<file path="config.mk">
export PLATFORM = ihp-sg13g2
export DESIGN_NAME = sdram_sample_buffer
export DESIGN_NICKNAME = d
export VERILOG_FILES = /design/src/rtl/sdram_sample_buffer.sv
export SDC_FILE = /design/constraint.sdc
export NUM_CORES = 1
export LEC_CHECK = 0
export BUFFER_PORTS_ARGS = -buffer_cell sg13g2_buf_1
export CORE_ASPECT_RATIO = 0.7
export CORE_UTILIZATION = 40
export DETAILED_ROUTE_END_ITERATION = 7
export PLACE_DENSITY_LB_ADDON = 0.08
export SYNTH_ARGS = -nofsm -noshare
export SYNTH_HDL_FRONTEND = slang
export SYNTH_SLANG_ARGS = --single-unit
</file>
<file path="constraint.sdc">
create_clock -name clk -period 1.8 [get_ports clk]
set_input_delay 0.09 -clock clk [delete_from_list [all_inputs] [get_ports clk]]
set_output_delay 0.09 -clock clk [all_outputs]
set_load 0.01 [all_outputs]
</file>
<file path="src/rtl/sdram_sample_buffer.sv">
// SDRAM ring-buffer capture of a 16-bit stream, with oldest-first flow-controlled readback.
// Capture is a zero-latency pass-through; readback is credit-limited so rvalid can never overflow the FIFO.

// Registered FIFO: one cycle from push to non-empty; push when full is dropped; pop when empty is ignored.
module sample_fifo #(
  parameter int DW = 16,
  parameter int AW = 3
) (
  input  logic          clk,
  input  logic          rst_n,
  input  logic          push,
  input  logic [DW-1:0] push_data,
  input  logic          pop,
  output logic [DW-1:0] pop_data,
  output logic          empty,
  output logic          full
);
  logic [DW-1:0] mem [2**AW];
  logic [AW:0]   wp;
  logic [AW:0]   rp;

  assign empty    = (wp == rp);
  assign full     = (wp[AW] != rp[AW]) && (wp[AW-1:0] == rp[AW-1:0]);
  assign pop_data = empty ? '0 : mem[rp[AW-1:0]];

  always_ff @(posedge clk) begin
    if (push && !full) mem[wp[AW-1:0]] <= push_data;
  end

  always_ff @(posedge clk or negedge rst_n) begin
    if (!rst_n) begin
      wp <= '0;
      rp <= '0;
    end else begin
      if (push && !full) wp <= wp + (AW+1)'(1);
      if (pop && !empty) rp <= rp + (AW+1)'(1);
    end
  end
endmodule

module sdram_sample_buffer #(
  parameter int FIFO_AW      = 3,
  parameter int DRAIN_CYCLES = 16
) (
  input  logic        clk,
  input  logic        rst_n,
  input  logic        start,
  input  logic        stop,
  input  logic [15:0] s_data,
  input  logic        s_valid,
  output logic        s_ready,
  output logic [15:0] m_data,
  output logic        m_valid,
  input  logic        m_ready,
  output logic        done,
  output logic        capturing,
  output logic        reading,
  output logic [24:0] sample_cnt,
  output logic [23:0] awaddr,
  output logic [15:0] wdata,
  output logic        wvalid,
  input  logic        wready,
  output logic [23:0] araddr,
  output logic        arvalid,
  input  logic        arready,
  input  logic [15:0] rdata,
  input  logic        rvalid
);
  localparam logic [1:0] S_IDLE    = 2'd0;
  localparam logic [1:0] S_CAPTURE = 2'd1;
  localparam logic [1:0] S_DRAIN   = 2'd2;
  localparam logic [1:0] S_READ    = 2'd3;

  localparam int               DCW         = $clog2(DRAIN_CYCLES + 1);
  localparam logic [DCW-1:0]   DRAIN_LAST  = DCW'(DRAIN_CYCLES - 1);
  localparam logic [FIFO_AW:0] CREDITS_MAX = (FIFO_AW+1)'(2**FIFO_AW);
  localparam logic [24:0]      CNT_SAT     = 25'h1000000;

  logic [1:0]       state;
  logic [23:0]      wr_ptr;
  logic [23:0]      rd_ptr;
  logic [24:0]      issue_rem;
  logic [FIFO_AW:0] credits;
  logic [DCW-1:0]   drain_cnt;
  logic             wr_hs;
  logic             ar_hs;
  logic             push;
  logic             pop;
  logic             fifo_empty;
  logic             fifo_full;
  logic             read_done;

  assign capturing = (state == S_CAPTURE);
  assign reading   = (state == S_DRAIN) || (state == S_READ);
  assign wvalid    = capturing && s_valid;
  assign s_ready   = capturing && wready;
  assign awaddr    = capturing ? wr_ptr : '0;
  assign wdata     = capturing ? s_data : '0;
  assign arvalid   = (state == S_READ) && (issue_rem != '0) && (credits != '0);
  assign araddr    = (state == S_READ) ? rd_ptr : '0;
  assign wr_hs     = wvalid && wready;
  assign ar_hs     = arvalid && arready;
  // Returns are only meaningful inside READ; stragglers from an abandoned readout are dropped.
  assign push      = (state == S_READ) && rvalid;
  assign m_valid   = !fifo_empty;
  assign pop       = m_valid && m_ready;
  assign read_done = (state == S_READ) && (issue_rem == '0) && (credits == CREDITS_MAX) && fifo_empty;

  sample_fifo #(.DW(16), .AW(FIFO_AW)) u_fifo (
    .clk       (clk),
    .rst_n     (rst_n),
    .push      (push),
    .push_data (rdata),
    .pop       (pop),
    .pop_data  (m_data),
    .empty     (fifo_empty),
    .full      (fifo_full)
  );

  always_ff @(posedge clk) begin
    if (rst_n && push) assert (!fifo_full);
  end

  always_ff @(posedge clk or negedge rst_n) begin
    if (!rst_n) begin
      state      <= S_IDLE;
      wr_ptr     <= '0;
      rd_ptr     <= '0;
      sample_cnt <= '0;
      issue_rem  <= '0;
      credits    <= CREDITS_MAX;
      drain_cnt  <= '0;
      done       <= 1'b0;
    end else begin
      done <= 1'b0;
      credits <= credits - (FIFO_AW+1)'(ar_hs) + (FIFO_AW+1)'(pop);
      case (state)
        S_IDLE: begin
          if (start) begin
            state      <= S_CAPTURE;
            wr_ptr     <= '0;
            sample_cnt <= '0;
          end
        end
        S_CAPTURE: begin
          if (wr_hs) begin
            wr_ptr <= wr_ptr + 24'd1;
            if (sample_cnt != CNT_SAT) sample_cnt <= sample_cnt + 25'd1;
          end
          if (stop) begin
            state     <= S_DRAIN;
            drain_cnt <= '0;
          end
        end
        S_DRAIN: begin
          drain_cnt <= drain_cnt + DCW'(1);
          if (drain_cnt == DRAIN_LAST) begin
            // Oldest surviving sample; when saturated the subtraction is a full lap and lands on wr_ptr.
            rd_ptr    <= wr_ptr - sample_cnt[23:0];
            issue_rem <= sample_cnt;
            if (sample_cnt == '0) begin
              state <= S_IDLE;
              done  <= 1'b1;
            end else begin
              state <= S_READ;
            end
          end
        end
        S_READ: begin
          if (ar_hs) begin
            rd_ptr    <= rd_ptr + 24'd1;
            issue_rem <= issue_rem - 25'd1;
          end
          if (read_done) begin
            state <= S_IDLE;
            done  <= 1'b1;
          end
        end
        default: state <= S_IDLE;
      endcase
    end
  end
endmodule

</file>
Word-level counts from Yosys, hierarchy flattened
Memory sizes are Yosys's and may differ from the RTL's.
Index checks and enable logic that the tools add are counted.
{"block": "totals", "register_bits": 118, "latchBits": 0, "mem_bits_rw": 128, "mem_bits_ro": 0, "mem_count": 1}
{"name": "u_fifo.mem", "depth": 8, "word_bits": 16, "rd": 1, "rd_clocked_by_memory_dff": 0, "wr": 1, "line_no": "18", "rtl": "logic [DW-1:0] mem [2**AW];"}
{"block": "op_classes", "add_sub_neg": 10, "mul": 0, "n_div": 0, "magnitude_cmp": 0, "eq_ne": 16, "shift": 0, "mux": 31, "bitwise_logic": 0, "n_reduce_logical": 30}
{"op": "$mux 24", "count": 6}
{"op": "$mux 25", "count": 5}
{"op": "$pmux 25 s2", "count": 2}
{"op": "$pmux 24 s2", "count": 2}
{"op": "$logic_not 25->1", "count": 2}
{"op": "$add 24x1->24 const B", "count": 2}
{"op": "$mux 16", "count": 2}
{"op": "$add 25x1->25 const B", "count": 1}
{"op": "$ne 25x25->1 const B", "count": 1}
{"op": "$reduce_bool 25->1", "count": 1}
{"op": "$sub 25x1->25 const B", "count": 1}
{"op": "$sub 24x24->24", "count": 1}
{"op": "$logic_and 1x1->1", "count": 14}
{"op": "$mux 2", "count": 5}
{"op": "$pmux 5 s2", "count": 1}
{"op": "$add 4x1->4 const B", "count": 2}
{"op": "$ne 2x2->1 const B", "count": 4}
{"op": "$pmux 2 s4", "count": 1}
{"op": "$reduce_and 4->1", "count": 2}
{"op": "$ne 2x1->1 const B", "count": 3}
{"op": "$reduce_and 3->1", "count": 2}
{"op": "$reduce_bool 2->1", "count": 3}
{"op": "$add 5x1->5 const B", "count": 1}
{"op": "$eq 5x4->1 const B", "count": 1}
{"op": "16 further kinds", "count": 22}

Logic depth before layout (Yosys ltp)
Gate-level depths: netlist of the first run.
{"block": "depth", "depth_word": 6, "mapped_depth": 13}

By module
Synthesis of the first run repeated with hierarchy kept, for this count alone.
{"block": "unflattened", "hier_cells": 1613, "area_unflattened_um2": 26540.6}
{"module": "sdram_sample_buffer", "instances": 1, "cells_per_inst": 1056, "area_each_um2": 14320.0, "seq_area_each_um2": 5388.8}
{"module": "sample_fifo", "instances": 1, "cells_per_inst": 557, "area_each_um2": 12220.6, "seq_area_each_um2": 6662.5}

Worst setup path after synthesis of the first run
OpenSTA, ideal clock, no wires.
{"block": "synth_timing", "kind": "register to register", "start": "register rd_ptr[0]", "end": "register rd_ptr[23]", "setup_ns": 0.121, "arrival_time_ns": 1.685, "t_required_ns": 1.679, "slack_ns": -0.006, "path_stages_with_launch": 11, "n_path_buf": 1, "period_less_slack_ns": 1.806, "cell_sequence": "dfrbpq_1 buf_16 nand3_1 nor4_2 nand4_1 nor4_2 a21oi_2 or3_1 a21o_2 or3_2 nand3b_1"}
{"block": "synth_between", "elab_chain_cells": 3}
{"item": "start: declaration", "line_no": "81", "rtl": "logic [23:0] rd_ptr;"}
{"item": "start signal: assignment", "line_no": "159", "rtl": "rd_ptr <= wr_ptr - sample_cnt[23:0];"}
{"item": "start signal: assignment", "line_no": "171", "rtl": "rd_ptr <= rd_ptr + 24'd1;"}
{"item": "$add 24x1->24", "line_no": "171"}
{"item": "$mux 24", "line_no": "170", "rtl": "if (ar_hs) begin"}
{"item": "$pmux 24 s2", "line_no": "137", "rtl": "case (state)"}
Every way passes these cells. The select of a mux whose other input is x is not followed.
A chain may end at the register's enable or synchronous reset.

Final worst setup path of the first run
{"block": "layout_timing", "start": "register sample_cnt[0]", "end": "register rd_ptr[22]"}
{"block": "layout_between", "elab_chain_cells": 3}
{"item": "start: declaration", "line_no": "58", "rtl": "output logic [24:0] sample_cnt,"}
{"item": "start signal: assignment", "line_no": "148", "rtl": "if (sample_cnt != CNT_SAT) sample_cnt <= sample_cnt + 25'd1;"}
{"item": "$sub 24x24->24", "line_no": "159"}
{"item": "$mux 24", "line_no": "157", "rtl": "if (drain_cnt == DRAIN_LAST) begin"}
{"item": "$pmux 24 s2", "line_no": "137"}
Every way passes these cells. The select of a mux whose other input is x is not followed.

==> impl_metrics.env, run 1 <==
export IMPL_critical_path_class="flip-flop to flip-flop"
export IMPL_cts_root_buf="buf_16"
export IMPL_status="complete, but fails checks"
export IMPL_yosys_area_top_type="dfrbpq_1"
export IMPL_avgSynthCellArea_sq_um=17.32
export IMPL_final_util_pct=49.14
export IMPL_antenna_found_initial=0
export IMPL_violations="setup timing"
export IMPL_switchingPower_mw=5.987
export IMPL_syn_instance_count=1474
export IMPL_clockBufferDepth=3
export IMPL_placed_cell_area_sq_um=28530
export IMPL_die_w_um=336.9
export IMPL_dpl_hpwl_um=45940
export IMPL_viasPerCell=5.909
export IMPL_coreArea_sq_um=62670
export IMPL_area_growth_pct=20.64
export IMPL_ys_warn_count=1
export IMPL_clkPwrFrac_pct=22.1
export IMPL_internal_power_mw=16.90
export IMPL_p_leak_nw=2163
export IMPL_pwr_share_comb_pct=30.8
export IMPL_fin_tns_setup_ns=-0.3427
export IMPL_grt_max_degree=9
export IMPL_final_antenna_net_count=0
export IMPL_initial_utilization_pct=40.73
export IMPL_end_kind="flip-flop"
export IMPL_die_area_sq_um=83000
export IMPL_ir_drop_mv=11.79
export IMPL_grt_first_pass_wirelength_um=87720
export IMPL_numCtsBuffers=40
export IMPL_finalPower_mw=22.89
export IMPL_synth_top_area_share_pct=47.22
export IMPL_fmax_mhz=539.5
export IMPL_drtPass1Iterations=4
export IMPL_clk_latency_ns=0.26
export IMPL_yosysSeqAreaShare_pct=47.22
export IMPL_critPathLaunchType="flip-flop"
export IMPL_rsz0062_at_grt="yes"
export IMPL_dp_cells=1861
export IMPL_place_ws_ns=-0.1303
export IMPL_fin_cells=1920
export IMPL_place_gp_congestion=0.5686
export IMPL_fillCellCount=3638
export IMPL_worstPathRequired_ns=1.93
export IMPL_synth_area_leaders="dfrbpq_1, mux2_1, mux4_1"
export IMPL_fin_ws_ns=-0.05343
export IMPL_worstPathArrival_ns=1.98
export IMPL_fin_crit_ns=1.853
export IMPL_diodes=0
export IMPL_port_buffer_count=152
export IMPL_netlist_area_sq_um=25520
export IMPL_slew_headroom_pct=85.03
export IMPL_worst_clock_skew_ns=0.007349
export IMPL_hold_violations=0
export IMPL_drt_total_wl_um=58280
export IMPL_via_count=11346
export IMPL_drt_iter0_drc=471
export IMPL_worst_pin_slew_ns=0.3753
export IMPL_n_tap_cell=0
export IMPL_drive_above_1_share_pct=8.750
export IMPL_htreeDepth=3
export IMPL_drv_slew=0
export IMPL_cap_violations=0
export IMPL_swShare_pct=26.15
export IMPL_synth_seq_cells=246
export IMPL_holdWs_ns=0.07171
export IMPL_fin_area_sq_um=30790
export IMPL_grt_pass1_vias=12332
export IMPL_synth_flop_cell="dfrbpq_1"
export IMPL_core_rowCount=55
export IMPL_cts_sinks=246
export IMPL_io_pin_count=153
export IMPL_grtUsageTotal_pct=9.090
export IMPL_path_clk_slew_ns=0.03
export IMPL_drv_fanout=0
export IMPL_crit_fanout=4
export IMPL_cts_tree="done"
export IMPL_nets=1961
export IMPL_seqPwrFrac_pct=47.1
export IMPL_hold_path_class="primary input to flip-flop"
export IMPL_p_per_area_nw_per_um2=743.4
export IMPL_ys_types=41
export IMPL_die_h_um=246.4
export IMPL_post_drt_wl_per_cell_um=30.35
export IMPL_setup_viol=10
export IMPL_period_share_pct=103.0
export IMPL_post_route_drc_count=0
export IMPL_grt_remaining_overflow=0
==> per-layer routing <==
| metal | track usage [%] | part of all wire, % | wire [um] |
|---|---|---|---|
| Metal2 | 17.29 | 44 | 25480 |
| Metal3 | 18.74 | 55 | 32340 |
| Metal4 | 0 | 0.77 | 446 |
| Metal5 | 0 | 0.0086 | 5 |
==> flip-flops by register name (all words and copies together) (netlist names) <==
signal	flops
credits	4
done	1
drain_cnt	5
issue_rem	25
rd_ptr	24
sample_cnt	25
state	2
u_fifo.mem	128
u_fifo.rp	4
u_fifo.wp	4
wr_ptr	24
==> what timing repair did <==
item,in CTS,in global routing
setup buffers,4,14
pin swaps,10,42
hold buffers,1,0
setup endpoints to repair,43,168
endpoints found under the hold margin,1,0
gates resized for setup,14,49
==> synth_stat cells, types with 2 or more instances <==
master / count
nor3_1: 37
a221oi_1: 17
nand2b_1: 24
nand3_1: 44
nor4_1: 15
nand3b_1: 4
buf_4: 5
mux2_1: 135
or2_1: 14
nor2b_1: 43
nor2_2: 2
nand2_1: 86
nor2_1: 129
dfrbpq_1: 246
and3_1: 5
nand4_1: 20
buf_1: 131
nor3_2: 2
inv_1: 52
a21oi_1: 88
a22oi_1: 25
mux4_1: 32
inv_2: 2
a21o_1: 17
and2_1: 89
xnor2_1: 56
xor2_1: 36
or3_1: 7
buf_2: 11
and4_1: 3
nor4_2: 3
o21ai_1: 85
==> cells by family (layout without fill, tap and decap cells) <==
group           after synthesis  in the layout  share of synthesized area, %
other cells                   1            128                       0.02843
mux                         167            167                         14.37
simple gates                531            531                         18.18
buf+inv                     203            522                         5.836
flops                       246            246                         47.22
compound gates              234            234                         9.138
xor+xnor                     92             92                         5.232
==> final cells by class <==
cell class                      count  area (sq um)  share of cell area [%]
Inverter                           54         299.4                  0.9722
Multi-Input combinational cell   1024         12160                   39.48
Timing Repair Buffer              426          3484                   11.31
Clock inverter                      1         7.258                 0.02357
Clock buffer                       41          1860                   6.039
Tie cell                          128         929.0                   3.017
Sequential cell                   246         12060                   39.16
==> power by group through the flow <==
stage / sequential, mW / combinational, mW / clock [mW]
6_report: 10.8 / 7.05 / 5.05
4_1_cts: 10.8 / 6.99 / 5.10
2_1_floorplan: 10.6 / 4.91 / 0
3_3_place_gp: 10.8 / 6.86 / 0
5_1_grt: 11.0 / 7.76 / 5.31
3_5_place_dp: 10.8 / 6.87 / 0
==> worst max-delay path, stage by stage, from the launching register on <==
cell and delay, ns:
dfrbpq_1 0.17, nor2b_2 0.09, o21ai_1 0.16, nand4_1 0.16, a221oi_1 0.20, buf_2 0.14
a21oi_2 0.08, nor2_2 0.10, buf_2 0.10, a221oi_1 0.12, nor3_2 0.13, mux2_1 0.21
o21ai_1 0.06
==> cell usage in the layout (no fill, tap or decap), types with 5 or more instances in the layout <==
cell | Yosys | final
mux2_1 | 135 | 134
nor2_2 | 2 | 5
buf_8 | 1 | 10
mux4_1 | 32 | 32
nor4_1 | 15 | 10
a21oi_1 | 88 | 81
xnor2_1 | 56 | 56
or2_1 | 14 | 14
and2_1 | 89 | 85
xor2_1 | 36 | 36
buf_16 | 1 | 42
dfrbpq_1 | 246 | 242
nand2_1 | 86 | 85
nor3_2 | 2 | 9
nor2_1 | 129 | 126
a221oi_1 | 17 | 17
a21o_1 | 17 | 17
buf_1 | 131 | 350
nor2b_1 | 43 | 41
a22oi_1 | 25 | 25
nor3_1 | 37 | 30
or3_1 | 7 | 7
nand2b_1 | 24 | 23
buf_4 | 5 | 12
nand3_1 | 44 | 44
buf_2 | 11 | 52
nand4_1 | 20 | 20
o21ai_1 | 85 | 85
inv_1 | 52 | 51
nor4_2 | 3 | 8
tiehi | 1 | 128
a21oi_2 | 1 | 8
==> worst paths after layout <==
kind | cells after the start | endpoint | startpoint | slack [ns]
min in group asynchronous | 1 | rd_ptr[9] | rst_n | 0.27
min | 3 | wr_ptr[0] | s_valid | 0.07
min reg2reg | 1 | u_fifo.rp[3] | u_fifo.rp[3] | 0.29
max | 12 | rd_ptr[22] | sample_cnt[0] | -0.05
max in group asynchronous | 3 | issue_rem[14] | rst_n | 1.03
max reg2reg | 12 | rd_ptr[22] | sample_cnt[0] | -0.05
Power figures use the tool's default switching activity.
==> run 2: changes to the inputs <==
==> constraint.sdc (replaced) <==
create_clock -name clk -period 2.3 [get_ports clk]
set_input_delay 0.115 -clock clk [delete_from_list [all_inputs] [get_ports clk]]
set_output_delay 0.115 -clock clk [all_outputs]
set_load 0.01 [all_outputs]
==> run 2 against run 1 <==
The flow now finishes without violations. Largest power group unchanged. Global-route usage decreased by 0.31 points. Clock power decreased by 22%. Die area unchanged. Clock-buffer cell count unchanged. Combinational power decreased by 28%. Fmax decreased by 9.3%. Worst hold slack got worse by 0.0087 ns.
==> impl_metrics.env, run 2 (same netlist as run 1, synthesis figures left out) <==
export IMPL_grt_max_degree=9
export IMPL_die_w_um=336.9
export IMPL_die_area_sq_um=83000
export IMPL_crit_fanout=8
export IMPL_nets=1829
export IMPL_clockBufferDepth=3
export IMPL_period_share_pct=88.86
export IMPL_area_growth_pct=14.72
export IMPL_drive_above_1_share_pct=3.523
export IMPL_numCtsBuffers=40
export IMPL_worstReg2RegEnd="issue_rem[21]"
export IMPL_htreeDepth=3
export IMPL_hold_buffers=0
export IMPL_worstPathRequired_ns=2.44
export IMPL_hold_path_class="primary input to flip-flop"
export IMPL_post_drt_wl_per_cell_um=31.51
export IMPL_place_gp_congestion=0.5722
export IMPL_cts_resized=0
export IMPL_status="finished, final reports clean"
export IMPL_diodes=0
export IMPL_worstRegToRegCells=9
export IMPL_ir_drop_mv=11.19
export IMPL_p_per_area_nw_per_um2=597.4
export IMPL_worst_pin_slew_ns=0.3645
export IMPL_fin_ws_ns=0.2562
export IMPL_worstSetupEndpoint="issue_rem[21]"
export IMPL_dpl_hpwl_um=44250
export IMPL_rrSetupSlack_ns=0.26
export IMPL_rsz0062_at_grt="no"
export IMPL_r2r_start="issue_rem[0]"
export IMPL_n_tap_cell=0
export IMPL_drv_slew=0
export IMPL_hold_violations=0
export IMPL_p_leak_nw=2236
export IMPL_crit_start="issue_rem[0]"
export IMPL_fin_tns_setup_ns=0
export IMPL_port_buffer_count=152
export IMPL_worstPathArrival_ns=2.18
export IMPL_final_antenna_net_count=0
export IMPL_place_ws_ns=0.3107
export IMPL_drt_iter0_drc=484
export IMPL_cts_sinks=246
export IMPL_finalPower_mw=17.49
export IMPL_initial_utilization_pct=40.73
export IMPL_post_route_drc_count=0
export IMPL_critical_path_class="flip-flop to flip-flop"
export IMPL_cap_violations=0
export IMPL_grt_remaining_overflow=0
export IMPL_fmax_mhz=489.3
export IMPL_cts_tree="done"
export IMPL_end_kind="flip-flop"
export IMPL_cts_setup_buffers=0
export IMPL_die_h_um=246.4
export IMPL_slew_headroom_pct=85.46
export IMPL_setup_viol=0
export IMPL_viasPerCell=6.073
export IMPL_clk_latency_ns=0.26
export IMPL_io_pin_count=153
export IMPL_coreArea_sq_um=62670
export IMPL_hold_path_depth=3
export IMPL_grt_pass1_vias=11864
export IMPL_core_rowCount=55
export IMPL_final_common_cell="buf_1"
export IMPL_via_count=10858
export IMPL_fillCellCount=3709
export IMPL_drt_total_wl_um=56330
export IMPL_grtUsageTotal_pct=8.779
export IMPL_cts_root_buf="buf_16"
export IMPL_placed_cell_area_sq_um=27420
export IMPL_worst_clock_skew_ns=0.004763
export IMPL_path_clk_slew_ns=0.03
export IMPL_largest_register_ffs=128
export IMPL_drtPass1Iterations=4
export IMPL_grt_first_pass_wirelength_um=84630
export IMPL_layout_common_cells="buf_1, dfrbpq_1, mux2_1"
export IMPL_critPathLaunchType="flip-flop"
export IMPL_antenna_found_initial=0
export IMPL_drv_fanout=0
export IMPL_fin_crit_ns=2.044
export IMPL_fin_area_sq_um=29280
-- run 2: layout make-up --
| cell class | instances | area, sq um | share of cell area [%] |
|---|---|---|---|
| Clock buffer | 41 | 1860 | 6.351 |
| Multi-Input combinational cell | 1024 | 11980 | 40.90 |
| Sequential cell | 246 | 12050 | 41.15 |
| Clock inverter | 1 | 7.258 | 0.02478 |
| Inverter | 54 | 297.6 | 1.016 |
| Timing Repair Buffer | 294 | 2161 | 7.380 |
| Tie cell | 128 | 929.0 | 3.172 |
-- run 2: worst min-delay path by stage --
| stage | start | end |
|---|---|---|
| after floorplan | rst_n | credits[0] |
| after global placement | issue_rem[24] | issue_rem[24] |
| after detailed placement | issue_rem[24] | issue_rem[24] |
| after CTS | stop | state[1] |
| after global routing | stop | state[1] |
| final | stop | state[1] |
-- run 2: power breakdown --
part	switching (mW)	total, mW	internal [mW]
combinational	2.60	5.07	2.46
sequential	0.643	8.50	7.85
clock	1.33	3.93	2.60
total	4.58	17.5	12.9
-- run 2: critical path, cell delays in order, from the launching register on --
cell and delay [ns]:
dfrbpq_1 0.20, or3_1 0.23, or4_1 0.30, nor4_1 0.27, nand3b_1 0.17, and2_1 0.19
buf_1 0.18, buf_1 0.20, buf_1 0.12, o21ai_1 0.06
-- run 2: metrics by stage --
step / hold WS, ns / utilization, % / cells
floorplan: 0.2120 / - / 1601
global placement: 0.2796 / 43.75 / 1746
detailed placement: 0.2798 / 43.75 / 1746
CTS: 0.02029 / 46.73 / 1788
global route: 0.03696 / 46.73 / 1788
finish: 0.06302 / 46.73 / 1788
-- run 2: metal layers --
metal | GRT usage [%] | part of all wire, % | wire, um | vias to the layer above
Metal1 | - | - | - | 5743
Metal4 | 0 | 0.73 | 413 | 2
Metal5 | 0 | 0.036 | 20 | -
Metal3 | 18.13 | 56 | 31460 | 94
Metal2 | 16.66 | 43 | 24440 | 5019
==> run 3: changes to the inputs <==
--- a/config.mk
+++ b/config.mk
@@ -7,7 +7,7 @@
 export LEC_CHECK = 0
 export BUFFER_PORTS_ARGS = -buffer_cell sg13g2_buf_1
 export CORE_ASPECT_RATIO = 0.7
-export CORE_UTILIZATION = 40
+export CORE_UTILIZATION = 62
 export DETAILED_ROUTE_END_ITERATION = 7
 export PLACE_DENSITY_LB_ADDON = 0.08
 export SYNTH_ARGS = -nofsm -noshare
==> run 3 against run 2 <==
Register-to-register slack worse by 0.06 ns. Critical path depth up 1. Sequential share of layout area up 0.38 points. Die area down 32%. Combinational power down 0.8%. Largest power group unchanged. Non-clock buffer count down 10. Via count up 1.7%. Worst setup slack worse by 0.064 ns. Design area down 0.92%. Sequential power about the same.
==> impl_metrics.env, run 3 (same netlist as run 1, synthesis figures left out) <==
export IMPL_clockBufferDepth=3
export IMPL_worstRegToRegCells=10
export IMPL_r2r_start="issue_rem[0]"
export IMPL_worstReg2RegEnd="rd_ptr[0]"
export IMPL_drv_slew=0
export IMPL_end_kind="flip-flop"
export IMPL_cts_setup_buffers=0
export IMPL_multi_input_area_sq_um=11980
export IMPL_fin_crit_ns=2.108
export IMPL_grtUsageTotal_pct=11.94
export IMPL_rrSetupSlack_ns=0.19
export IMPL_path_clk_slew_ns=0.03
export IMPL_status="finished, final reports clean"
export IMPL_core_rowCount=44
export IMPL_grt_remaining_overflow=0
export IMPL_post_drt_wl_per_cell_um=29.47
export IMPL_diodes=0
export IMPL_via_count=11040
export IMPL_clk_latency_ns=0.29
export IMPL_place_ws_ns=0.2711
export IMPL_drtPass1Iterations=4
export IMPL_dpl_hpwl_um=41160
export IMPL_seqCellArea_sq_um=12050
export IMPL_initial_utilization_pct=63.44
export IMPL_io_pin_count=153
export IMPL_cap_violations=0
export IMPL_hold_path_depth=3
export IMPL_fin_tns_setup_ns=0
export IMPL_fin_area_sq_um=29010
export IMPL_period_share_pct=91.66
export IMPL_numCtsBuffers=40
export IMPL_place_gp_congestion=0.6004
export IMPL_min_from="stop"
export IMPL_drt_iter0_drc=514
export IMPL_die_h_um=204.8
export IMPL_p_leak_nw=877.2
export IMPL_finalPower_mw=17.10
export IMPL_ir_drop_mv=16.16
export IMPL_fin_cells=1778
export IMPL_cts_root_buf="buf_8"
export IMPL_grt_first_pass_wirelength_um=80160
export IMPL_viasPerCell=6.209
export IMPL_antenna_found_initial=0
export IMPL_drv_fanout=0
export IMPL_grt_pass1_vias=11760
export IMPL_port_buffer_count=152
export IMPL_critical_path_class="flip-flop to flip-flop"
export IMPL_cts_tree="done"
export IMPL_largest_register_ffs=128
export IMPL_worstPathArrival_ns=2.27
export IMPL_coreArea_sq_um=40240
export IMPL_hold_violations=0
export IMPL_htreeDepth=3
export IMPL_placed_cell_area_sq_um=27340
export IMPL_setup_viol=0
export IMPL_hold_path_class="primary input to flip-flop"
export IMPL_n_tap_cell=0
export IMPL_crit_fanout=8
export IMPL_fillCellCount=1789
export IMPL_layout_common_cells="buf_1, dfrbpq_1, mux2_1"
export IMPL_grt_max_degree=9
export IMPL_worstPathRequired_ns=2.46
export IMPL_area_growth_pct=13.66
export IMPL_slew_headroom_pct=82.74
export IMPL_final_antenna_net_count=0
export IMPL_final_common_cell="buf_1"
export IMPL_cts_sinks=246
export IMPL_fmax_mhz=474.4
export IMPL_hold_path_end="state[1]"
export IMPL_critPathLaunchType="flip-flop"
export IMPL_rsz0062_at_grt="no"
export IMPL_worst_clock_skew_ns=0.008666
export IMPL_p_per_area_nw_per_um2=589.4
export IMPL_worst_pin_slew_ns=0.4327
export IMPL_post_route_drc_count=0
export IMPL_die_w_um=277.5
export IMPL_dp_cells=1736
export IMPL_die_area_sq_um=56820
export IMPL_fin_ws_ns=0.1919
export IMPL_drive_above_1_share_pct=3.712
export IMPL_drt_total_wl_um=52390
export IMPL_nets=1819
-- run 3: where the power goes --
group          switching [mW]  internal, mW  total [mW]
Clock                    1.24          2.31        3.55
Sequential              0.665          7.85        8.52
Combinational            2.57          2.46        5.03
Total                    4.48          12.6        17.1
-- run 3: per-layer routing --
layer / vias to the layer above / part of all wire [%] / routed length (um) / global-route usage, %
Metal4: 10 / 1.9 / 1018 / 0.04586
Metal2: 5067 / 45 / 23790 / 24.73
Metal3: 228 / 52 / 27400 / 22.88
Metal5: - / 0.36 / 187 / 0.1277
Metal1: 5735 / - / - / -
-- run 3: layout make-up --
class                           count  area share, %
Timing Repair Buffer              284          7.179
Clock inverter                      1        0.02502
Multi-Input combinational cell   1024          41.29
Clock buffer                       41          5.735
Sequential cell                   246          41.54
Tie cell                          128          3.202
Inverter                           54          1.026
-- run 3: worst max-delay path, cell delays in order, from the launching register on --
cell and delay [ns]:
dfrbpq_1 0.21, or3_1 0.24, or4_1 0.30, nor4_1 0.25
nand3b_1 0.17, and2_1 0.19, buf_1 0.16, buf_1 0.21
nor3_1 0.07, a21oi_1 0.10, o21ai_1 0.07
-- run 3: per-stage QoR --
step,hold slack [ns],util (%)
floorplan,0.2120,-
global placement,0.2744,67.94
detailed placement,0.2827,67.94
CTS,0.01823,72.10
global route,0.01403,72.10
finish,0.03737,72.10
-- run 3: how the worst max path moves through the flow --
| stage | startpoint | to | slack [ns] |
|---|---|---|---|
| 5_1_grt | rd_ptr[0] | rd_ptr[23] | 0.06 |
| 6_report | issue_rem[0] | rd_ptr[0] | 0.19 |
| 2_1_floorplan | rd_ptr[0] | rd_ptr[23] | 0.49 |
| 3_5_place_dp | issue_rem[0] | rd_ptr[0] | 0.27 |
| 3_3_place_gp | issue_rem[0] | rd_ptr[9] | 0.34 |
| 4_1_cts | state[0] | araddr[8] | 0.15 |
-- run 3: repair_timing --
action / 4_1_cts / 5_1_grt
resized for setup: 0 / 1
hold buffers: 0 / 0
endpoints found under the setup margin: 0 / 1
